==> config.mk <==
export PLATFORM = asap7
export DESIGN_NAME = rr_onehot_arb_mux
export DESIGN_NICKNAME = d
export VERILOG_FILES = /design/src/rtl/rr_onehot_arb_mux.sv
export SDC_FILE = /design/constraint.sdc
export NUM_CORES = 1
export LEC_CHECK = 0
export BUFFER_PORTS_ARGS = -buffer_cell BUFx2_ASAP7_75t_R
export CORE_UTILIZATION = 45
export CORNER = TC
export CTS_BUF_LIST = BUFx4_ASAP7_75t_R BUFx8_ASAP7_75t_R
export DETAILED_ROUTE_END_ITERATION = 6
export GPL_TIMING_DRIVEN = 0
export PLACE_DENSITY_LB_ADDON = 0.15
export SLEW_MARGIN = 20
export SYNTH_ARGS = -nofsm -noshare
export SYNTH_HDL_FRONTEND = slang
export SYNTH_SLANG_ARGS = --single-unit
==> constraint.sdc <==
# times in ps, capacitances in fF
create_clock -name clk -period 410 [get_ports clk]
set_input_delay 0 -clock clk [delete_from_list [all_inputs] [get_ports clk]]
set_output_delay 0 -clock clk [all_outputs]
set_load 0.5 [all_outputs]
==> src/rtl/rr_onehot_arb_mux.sv <==
`default_nettype none
// ============================================================================
// Module      : rr_onehot_arb_mux
// Description : Round-robin arbiter with a one-hot grant. It muxes 2**s
//               valid/ready channels into a single-entry registered output
//               stage. Optional macro ARB_LOCK_EN adds a per-channel grant
//               lock.
// Revision    : 1.0 - initial release
// ============================================================================
module rr_onehot_arb_mux #(
  parameter int s     = 2,
  parameter int width = 32
) (
  input  logic                  clk,
  input  logic                  rst,
  input  logic [(1<<s)-1:0]     req_valid,
  input  logic [width-1:0]      req_data [1<<s],
  input  logic [(1<<s)-1:0]     req_lock,
  output logic [(1<<s)-1:0]     req_ready,
  output logic                  out_valid,
  output logic [width-1:0]      out_data,
  output logic [(1<<s)-1:0]     out_grant,
  input  logic                  out_ready
);

  localparam int N = 1 << s;

  logic             out_valid_q, out_valid_d;
  logic [width-1:0] out_data_q,  out_data_d;
  logic [N-1:0]     out_grant_q, out_grant_d;
  logic [s-1:0]     ptr_q,       ptr_d;

  logic             w_load_en;
  logic             w_accept;
  logic [N-1:0]     w_rr_grant;
  logic [s-1:0]     w_rr_idx;
  logic             w_rr_found;
  logic [s-1:0]     w_scan;
  logic [N-1:0]     w_grant;
  logic [s-1:0]     w_sel;

  assign w_load_en = !out_valid_q | out_ready;

  // First valid channel scanning upward from ptr; s-bit index wraps naturally.
  always_comb begin
    w_rr_grant = '0;
    w_rr_idx   = '0;
    w_rr_found = 1'b0;
    w_scan     = '0;
    for (int k = 0; k < N; k++) begin
      w_scan = ptr_q + k[s-1:0];
      if (!w_rr_found && req_valid[w_scan]) begin
        w_rr_found         = 1'b1;
        w_rr_idx           = w_scan;
        w_rr_grant[w_scan] = 1'b1;
      end
    end
  end

`ifdef ARB_LOCK_EN
  logic         lock_q,     lock_d;
  logic [s-1:0] lock_idx_q, lock_idx_d;

  // A locked channel excludes everyone else, even while it is idle.
  always_comb begin
    w_grant = w_rr_grant;
    w_sel   = w_rr_idx;
    if (lock_q) begin
      w_sel   = lock_idx_q;
      w_grant = '0;
      w_grant[lock_idx_q] = req_valid[lock_idx_q];
    end
  end

  always_comb begin
    lock_d     = lock_q;
    lock_idx_d = lock_idx_q;
    if (w_accept) begin
      lock_d     = req_lock[w_sel];
      lock_idx_d = w_sel;
    end
  end

  always_ff @(posedge clk) begin
    if (rst) begin
      lock_q     <= 1'b0;
      lock_idx_q <= '0;
    end else begin
      lock_q     <= lock_d;
      lock_idx_q <= lock_idx_d;
    end
  end
`else
  logic unused_lock;
  assign unused_lock = ^req_lock;
  assign w_grant     = w_rr_grant;
  assign w_sel       = w_rr_idx;
`endif

  assign req_ready = rst ? '0 : (w_grant & {N{w_load_en}});
  assign w_accept  = |(req_valid & req_ready);

  always_comb begin
    out_valid_d = out_valid_q;
    out_data_d  = out_data_q;
    out_grant_d = out_grant_q;
    ptr_d       = ptr_q;
    if (w_accept) begin
      out_valid_d = 1'b1;
      out_data_d  = req_data[w_sel];
      out_grant_d = w_grant;
`ifdef ARB_LOCK_EN
      if (!req_lock[w_sel]) ptr_d = w_sel + 1'b1;
`else
      ptr_d = w_sel + 1'b1;
`endif
    end else if (out_ready) begin
      out_valid_d = 1'b0;
    end
  end

  always_ff @(posedge clk) begin
    if (rst) begin
      out_valid_q <= 1'b0;
      out_data_q  <= '0;
      out_grant_q <= '0;
      ptr_q       <= '0;
    end else begin
      out_valid_q <= out_valid_d;
      out_data_q  <= out_data_d;
      out_grant_q <= out_grant_d;
      ptr_q       <= ptr_d;
    end
  end

  assign out_valid = out_valid_q;
  assign out_data  = out_data_q;
  assign out_grant = out_grant_q;

endmodule
`default_nettype wire

==> metrics.md, run 1 <==
| Metric | Value |
|---|---|
| WS Path Type | `register to output pin` |
| WL final | `1.18 mm` |
| Fin. Hold Viols | `0` |
| Cells after synthesis | `352` |
| CP required | `410 ps` |
| Die Wd | `11.5 um` |
| Min cycle time layout | `approximately 310 ps` |
| # resized after CTS | `0` |
| Mapped Area | `40.5 um2` |
| Crit path DAT | `between 300 and 400 ps` |
| Via count | `between 4k and 5k` |
| Hold path depth | `4` |
| Max-cap viol count | `0` |
| Initial Util | `0.467` |
| First-pass GRT wire length | `1.86 mm` |
| Flop2flop setup slack | `121 ps` |
| Initial DRT Pass Iterations | `5` |
| Largest net degree at the start of global routing | `12` |
| Clock latency on the worst-skew pair | `55 ps` |
| Nets | `709` |
| Inserted Diodes | `0` |
| Drt first-iter violations | `~150` |
| Drt drc | `0` |
| H-tree levels | `2` |
| Fmax | `3220 MHz` |
| DR WL/cell | `1.84 um` |
| Setup crit start | `ptr_q[0]$_SDFFE_PP0P_` |
| GR Util All Layers | `0.107` |
| Most frequent cells in the layout | `BUFx2, AND2x2, INVx1` |
| Hold Crit Class | `input pin to register` |
| CTS Buf Count | `5` |
| Slew headroom | `0.854` |
| Antenna Nets Post-Route | `0` |
| Clock Power Share | `0.178` |
| Startpoint types | `register` |
| Die ar. | `roughly 130 um2` |
| Top cells by area, synth | `DFFHQNx1, AND2x2, AO221x1, AO32x1, OR3x1` |
| CP max FO | `10` |
| Flop pwr share | `0.351` |
| Register area share after synthesis | `0.281` |
| Row count | `34` |
| Grt total ovfl | `0` |
| Worst reg2reg startpoint | `ptr_q[0]$_SDFFE_PP0P_` |
| Slew @ Worst Pin | `46.9 ps` |
| Crit share post-route | `0.757` |
| GP Congestion | `0.549` |
| Post-CTS setup buffer count | `0` |
| Power density over the cells | `7540 nW/um2` |
| Fraction of layout cells with a size suffix above 1 | `0.644` |
| Hold path startpoint | `req_valid[0]` |
| Combinational share of power | `0.471` |
| Slew Viols, Final | `0` |
| Leak | `50.2 nW` |
| Syn. warnings | `1` |
| Synth-to-layout area growth | `45.2%` |
| RSZ-0062 raised after global routing | `no` |
| Top-Level Pins | `180` |
| Crit Reg-Reg Endpoint | `out_data[14]$_SDFFE_PP0P_` |
| Status | `finished, final reports clean` |
| Post-synth top area cell | `DFFHQNx1` |
| CTS tree | `done` |
| Final setup fails | `0` |
| Nature of the critical path endpoint | `output pin` |
| Clk sinks | `39` |
| Clock root cell | `BUFx4` |
| Area share of the largest cell type after synthesis | `0.281` |
| VDD IR max | `roughly 2.5 mV` |
| FF-to-FF path depth | `7` |
| Worst hold endpoint | `out_grant[0]$_SDFFE_PP0P_` |
| Predominant post-synthesis flop cell | `DFFHQNx1` |
| Synth Net Count | `491` |
| Die height | `around 11 um` |
| Routed vias/inst | `6.55` |
| Final setup TNS | `0 ps` |
| Clock Skews | `3.32 ps` |
| WHS | `4.87 ps` |
| NetSw | `131 uW` |
| Clk slew on worst S/H paths | `23 ps` |
| Switching Fraction | `0.295` |
| Vias in the first global route | `4190` |
| Cell variety after synth | `25` |
| P_int | `313 uW` |
| Commonest non-fill, non-tap cell in the layout | `BUFx2` |
| Synth Area per Inst | `0.115 um2` |
| HPWL Detailed | `931 um` |
| Total power | `443 uW` |
| Seq cells post-synth | `39` |
| Async SR Flop Fraction | `0` |
| Port buffer count | `174` |
| CTS max path bufs | `2` |
| Core Area | `86.8 um2` |
==> Yosys cell counts (6+ instances only) <==
library cell,instances
OA21x2,10
NAND2x1,7
AO32x1,32
DFFHQNx1,39
NOR2x1,8
BUFx3,6
INVx1,44
BUFx2,23
OR3x1,32
AO221x1,32
AND2x2,91
AND2x4,6
==> through the flow <==
step | util | cells | area, um2 | setup WS [ps]
final | 0.678 | 639 | 58.8 | 99.4
after global routing | 0.678 | 639 | 58.8 | 89.4
after CTS | 0.678 | 639 | 58.8 | 100
after detailed placement | 0.636 | 594 | 55.2 | 120
after global placement | 0.636 | 594 | 55.2 | 121
after floorplan | - | 352 | 40.5 | 134
==> state kept, by name, indices dropped and copies added (netlist names) <==
name,cells
out_valid,1
out_data,32
out_grant,4
ptr_q,2
==> worst max path at each step <==
stage,end,slack (ps),cells past startpoint
after floorplan,ptr_q[1]$_SDFFE_PP0P_,134,6
after global placement,ptr_q[1]$_SDFFE_PP0P_,121,6
after detailed placement,ptr_q[1]$_SDFFE_PP0P_,120,6
after CTS,req_ready[3],100,7
after global routing,req_ready[3],89,7
final,req_ready[3],99,7
==> power by group through the flow <==
stage	logic, mW	registers [mW]	clock network (mW)
6_report	0.209	0.156	0.0789
5_1_grt	0.220	0.157	0.0831
4_1_cts	0.210	0.156	0.0797
3_5_place_dp	0.204	0.161	0
3_3_place_gp	0.202	0.160	0
2_1_floorplan	0.141	0.160	0
==> worst max-delay path: stages, from the launching register on <==
cell and delay, ps:
DFFHQNx1 68, AO21x1 32, NAND2x1 17, OA21x2 32, BUFx6f 25, BUFx3 28, AND3x1 31, BUFx2 20
==> cell type report <==
cell class	instances	area [um2]
Buffer	32	2.76
Clock buffer	8	0.962
Fill cell	553	27.9
Inverter	45	1.98
Multi-Input combinational cell	236	24.4
Sequential cell	39	11.4
Tap cell	68	1.98
Timing Repair Buffer	211	15.4
==> what timing repair did <==
action	CTS	global route
hold endpoints to repair	38	0
hold buffers	37	0
setup endpoints to repair	0	0
==> cell families after synthesis <==
group | after synthesis | share of synthesized area
buffers and inverters | 77 | 0.117
AND/OR/NAND/NOR | 149 | 0.333
AO/OA/AOI/OAI | 87 | 0.270
flip-flops | 39 | 0.281
==> routing by layer <==
metal,routed length (um),global-route usage
M6,0,0
M5,119,0.0644
M2,415,0.220
M7,0,0
M3,509,0.204
M4,132,0.0415
(Power assumes the default switching activity.)
==> run 2, diff against run 1 <==
- CORE_UTILIZATION: 45 -> 43
- clock period: 410 -> 250 ps (I/O delays scaled with it)
==> metrics.md, run 2 (same netlist as run 1, synthesis figures left out) <==
| Metric | Value |
|---|---|
| Status | `finished with violations` |
| Failing checks | `negative setup slack` |
| Slew Viols, Final | `0` |
| Routed vias/inst | `6.38` |
| Die height | `11.7 um` |
| Final setup fails | `42` |
| DP Area | `between 50 and 60 um2` |
| Commonest non-fill, non-tap cell in the layout | `BUFx2` |
| P_int | `522 uW` |
| CTS max path bufs | `2` |
| Clock root cell | `BUFx4` |
| Combinational share of power | `0.507` |
| Flop pwr share | `0.342` |
| First-pass GRT wire length | `between 1.5 and 2 mm` |
| Total power | `about 740 uW` |
| Most frequent cells in the layout | `BUFx2, AND2x2, INVx1` |
| GP Congestion | `~0.54` |
| Fmax | `3480 MHz` |
| Fin. Hold Viols | `0` |
| Top-Level Pins | `180` |
| Min cycle time layout | `287 ps` |
| Slew headroom | `0.850` |
| Clock Power Share | `0.151` |
| Fraction of layout cells with a size suffix above 1 | `0.657` |
| CP required | `301 ps` |
| CTS tree | `done` |
| CP max FO | `5` |
| Row count | `35` |
| Wire length on M3 | `between 500 and 600 um` |
| Core Area | `91.3 um2` |
| Crit share post-route | `1.15` |
| M2 WL | `392 um` |
| GR Util All Layers | `0.105` |
| Antenna Nets Post-Route | `0` |
| VDD IR max | `3.53 mV` |
| Nets | `between 700 and 800` |
| Dpl ws | `-39.1 ps` |
| NetSw | `222 uW` |
| Grt total ovfl | `0` |
| RSZ-0062 raised after global routing | `yes` |
| Max-cap viol count | `0` |
| Top Layer Used | `M5` |
| Nature of the critical path endpoint | `register` |
| Drt first-iter violations | `117` |
| Startpoint types | `register` |
| HPWL Detailed | `921 um` |
| Final instance area | `around 62 um2` |
| WS Path Type | `register to register` |
| Inserted Diodes | `0` |
| Switching Fraction | `0.299` |
| Clk sinks | `39` |
| Clock latency on the worst-skew pair | `56 ps` |
| Clock Skews | `3.46 ps` |
| Leak | `54.7 nW` |
| Drt drc | `0` |
| Slew @ Worst Pin | `48.1 ps` |
| Initial DRT Pass Iterations | `4` |
| Power density over the cells | `12100 nW/um2` |
| M4 wire length | `about 170 um` |
| Synth-to-layout area growth | `51.9%` |
| Setup WS post-layout | `-37.5 ps` |
| Initial Util | `0.444` |
| Largest net degree at the start of global routing | `12` |
| H-tree levels | `2` |
| Crit path DAT | `339 ps` |
| CTS Buf Count | `5` |
| Max FFs per register | `32` |
| Die Wd | `11.7 um` |
| Via count | `4205` |
| Vias in the first global route | `4299` |
| Port buffer count | `174` |
| WL final | `1.20 mm` |
| Die ar. | `137 um2` |
| DR WL/cell | `1.81 um` |
| Clk slew on worst S/H paths | `23 ps` |
| Hold Crit Class | `input pin to register` |
-- run 2: changes by cell type in the layout (fill, tap and decap cells not counted), moves of 2 or more --
cell     change
BUFx3       +21
BUFx8        -2
BUFx2       -13
BUFx6f       +7
BUFx12f      +3
-- run 2: power groups by stage --
stage | combinational, mW | sequential, mW | clock, mW
5_1_grt | 0.397 | 0.256 | 0.118
3_3_place_gp | 0.333 | 0.263 | 0
3_5_place_dp | 0.336 | 0.263 | 0
4_1_cts | 0.368 | 0.255 | 0.113
2_1_floorplan | 0.232 | 0.262 | 0
6_report | 0.377 | 0.255 | 0.112
-- run 2: worst paths after layout --
kind,from,endpoint,slack (ps),cells past startpoint
setup / recovery,ptr_q[0]$_SDFFE_PP0P_,out_data[25]$_SDFFE_PP0P_,-37,9
hold / removal,req_valid[0],out_grant[0]$_SDFFE_PP0P_,4,4
setup reg to reg,ptr_q[0]$_SDFFE_PP0P_,out_data[25]$_SDFFE_PP0P_,-37,9
hold reg to reg,out_data[5]$_SDFFE_PP0P_,out_data[5]$_SDFFE_PP0P_,63,2
-- run 2: stage by stage --
stage               utilization  hold slack, ps  std cells  TNS (ps)
global placement          0.606            30.1        596      -982
floorplan                     -            22.3        352      -378
finish                    0.674            3.64        659     -1282
global route              0.674            2.84        659     -1615
detailed placement        0.606            30.7        596     -1007
CTS                       0.665            3.15        656     -1260
-- run 2: final cells by class --
class,instances,area (um2)
multi-input cells,236,24.5
well taps,70,2.04
clock inverters,1,0.0583
inverters,45,1.98
flip-flops and latches,39,11.4
plain buffers,32,3.32
fillers,537,29.8
repair buffers,229,17.5
clock buffers,7,0.714
-- run 2: worst max-delay path: stages, from the launching register on --
cell	delay, ps
DFFHQNx1	63
BUFx3	26
AO21x1	24
OA21x2	30
BUFx6f	23
BUFx12f	19
BUFx12f	18
AND2x4	18
OR3x1	28
AO32x1	30
-- run 2: what timing repair did --
action / 4_1_cts / 5_1_grt
gates cloned: 3 / 0
setup buffers: 12 / 3
hold endpoints to repair: 38 / 0
pin swaps: 7 / 5
gates resized for setup: 19 / 10
setup endpoints to repair: 41 / 42
hold buffers: 37 / 0
-- run 2: routing by layer --
metal	vias up	track usage
M1	1710	-
M2	2074	0.211
M3	312	0.206
M4	109	0.0461
M5	0	0.0533
M6	0	0
M7	-	0
==> run 3, diff against run 2 <==
==> constraint.sdc (replaced) <==
# times in ps, capacitances in fF
create_clock -name clk -period 250 [get_ports clk]
set_input_delay 25 -clock clk [delete_from_list [all_inputs] [get_ports clk]]
set_output_delay 25 -clock clk [all_outputs]
set_load 0.5 [all_outputs]
==> metrics.md, run 3 (same netlist as run 1, synthesis figures left out) <==
| Metric | Value |
|---|---|
| Setup WS post-layout | `-58.6 ps` |
| M2 WL | `400 um` |
| Leak | `49.8 nW` |
| Post-Layout Cell Count | `615` |
| Final setup fails | `42` |
| Grt total ovfl | `0` |
| Slowest CP cell | `DFFHQNx1` |
| Startpoint types | `register` |
| Wire length on M3 | `~500 um` |
| Die ar. | `about 140 um2` |
| Slew headroom | `0.830` |
| Port buffer count | `between 150 and 200` |
| Clk sinks | `39` |
| Combinational share of power | `0.487` |
| CTS max path bufs | `2` |
| Drt first-iter violations | `105` |
| GP Congestion | `0.541` |
| DR WL/cell | `1.89 um` |
| Crit path DAT | `between 200 and 300 ps` |
| Hold Crit Class | `input pin to register` |
| Largest net degree at the start of global routing | `12` |
| Commonest non-fill, non-tap cell in the layout | `BUFx2` |
| Slew @ Worst Pin | `54.2 ps` |
| VDD IR max | `~3.4 mV` |
| Max-cap viol count | `0` |
| First-pass GRT wire length | `1.79 mm` |
| Row count | `35` |
| Switching Fraction | `0.302` |
| Vias in the first global route | `4081` |
| Die height | `11.7 um` |
| Top-Level Pins | `180` |
| Crit share post-route | `1.23` |
| Antenna Nets Post-Route | `0` |
| Delay-heaviest family, CP | `simple AND/OR/NAND/NOR gates` |
| CP required | `~230 ps` |
| Fraction of layout cells with a size suffix above 1 | `0.629` |
| Crit-path max cell delay | `62 ps` |
| NetSw | `~220 uW` |
| Fillers | `577` |
| Fin. Hold Viols | `0` |
| Synth-to-layout area growth | `41.8%` |
| Initial DRT Pass Iterations | `4` |
| Clock root cell | `BUFx4` |
| Max FFs per register | `32` |
| Slew Viols, Final | `0` |
| M4 wire length | `about 160 um` |
| WL final | `1.17 mm` |
| Clock Skews | `roughly 3.4 ps` |
| Power density over the cells | `12400 nW/um2` |
| H-tree levels | `2` |
| Most frequent cells in the layout | `BUFx2, AND2x2, INVx1` |
| Min cycle time layout | `just over 300 ps` |
| GR Util All Layers | `0.102` |
| RSZ-0062 raised after global routing | `yes` |
| Failing checks | `negative setup slack` |
| Nature of the critical path endpoint | `output pin` |
| Inserted Diodes | `0` |
| Clock latency on the worst-skew pair | `56 ps` |
| Drt drc | `0` |
| CP max FO | `5` |
| Final setup TNS | `-2049 ps` |
| Clock Power Share | `0.156` |
| Core Area | `about 91 um2` |
| Core Util, Final | `0.629` |
| Initial Util | `0.444` |
| CTS tree | `done` |
| Die Wd | `11.7 um` |
| WP buf/inv | `3` |
| Via count | `3934` |
| WS Path Type | `register to output pin` |
| HPWL Detailed | `roughly 900 um` |
| Crit-path cells | `BUFx6f > OR3x2 > OA211x2 > OR4x1 > INVx1 > BUFx3` |
| Status | `finished with violations` |
| Fmax | `3240 MHz` |
| Routed vias/inst | `6.40` |
| Flop pwr share | `0.357` |
| P_int | `499 uW` |
| Placed cells | `596` |
| Clk slew on worst S/H paths | `23 ps` |
| Nets | `between 600 and 700` |
| CTS Buf Count | `5` |
==> run 3: changes by cell type in the layout (fill, tap and decap cells not counted) <==
cell and delta:
AND2x2 +1, NAND2x1 -1, BUFx6f -5, BUFx2 -28
NOR2x2 -1, BUFx12f -2, NOR2x1 +1, NAND2x2 +1
BUFx4f +2, BUFx3 -11, AND2x4 -1
==> run 3: power groups by stage <==
stage                     sequential (mW)  clock [mW]  combinational, mW
after floorplan                     0.262           0              0.232
after global placement              0.263           0              0.333
after detailed placement            0.263           0              0.336
after CTS                           0.255       0.113              0.350
after global routing                0.256       0.118              0.367
final                               0.255       0.112              0.348
==> run 3: path summary, 6_finish.rpt <==
path	end	slack (ps)	depth (start not counted)	startpoint
setup / recovery	req_ready[2]	-59	6	ptr_q[1]$_SDFFE_PP0P_
hold / removal	out_valid$_SDFFE_PP0P_	4	3	out_ready
setup reg to reg	out_data[11]$_SDFFE_PP0P_	-57	9	ptr_q[1]$_SDFFE_PP0P_
hold reg to reg	out_data[19]$_SDFFE_PP0P_	63	2	out_data[19]$_SDFFE_PP0P_
==> run 3: worst min-delay path, stage by stage <==
cell and delay, ps:
BUFx2 14, NOR2x1 12, OA21x2 25
==> run 3: final cells by class <==
cell class	instances	area (um2)	area share
inverters	45	1.98	0.0345
repair buffers	185	13.7	0.238
clock inverters	1	0.0583	0.00102
flip-flops and latches	39	11.4	0.198
multi-input cells	236	24.5	0.426
clock buffers	7	0.714	0.0124
plain buffers	32	3.12	0.0543
well taps	70	2.04	0.0355
==> run 3: stage by stage <==
step	hold WS, ps	setup WS, ps	instance area, um2	power (mW)
2_1_floorplan	47.3	-25.8	40.6	0.495
3_3_place_gp	55.1	-38.5	55.4	0.596
3_5_place_dp	55.7	-39.1	55.4	0.599
4_1_cts	2.38	-58.5	57.4	0.718
5_1_grt	2.31	-68.4	57.4	0.741
6_report	3.65	-58.6	57.4	0.714
==> run 3: metal layers <==
metal | vias up | share of wire | GRT usage
M7 | - | 0 | 0
M3 | 286 | 0.43 | 0.192
M5 | 0 | 0.093 | 0.0575
M6 | 0 | 0 | 0
M2 | 1924 | 0.34 | 0.209
M4 | 102 | 0.14 | 0.0456
M1 | 1622 | - | -
==> run 3: what timing repair did <==
item,CTS,global route
gates cloned,2,0
setup endpoints to repair,42,42
resized for setup,10,1
pin swaps,4,0
setup buffers,8,0
hold buffers,1,0
hold endpoints to repair,3,0
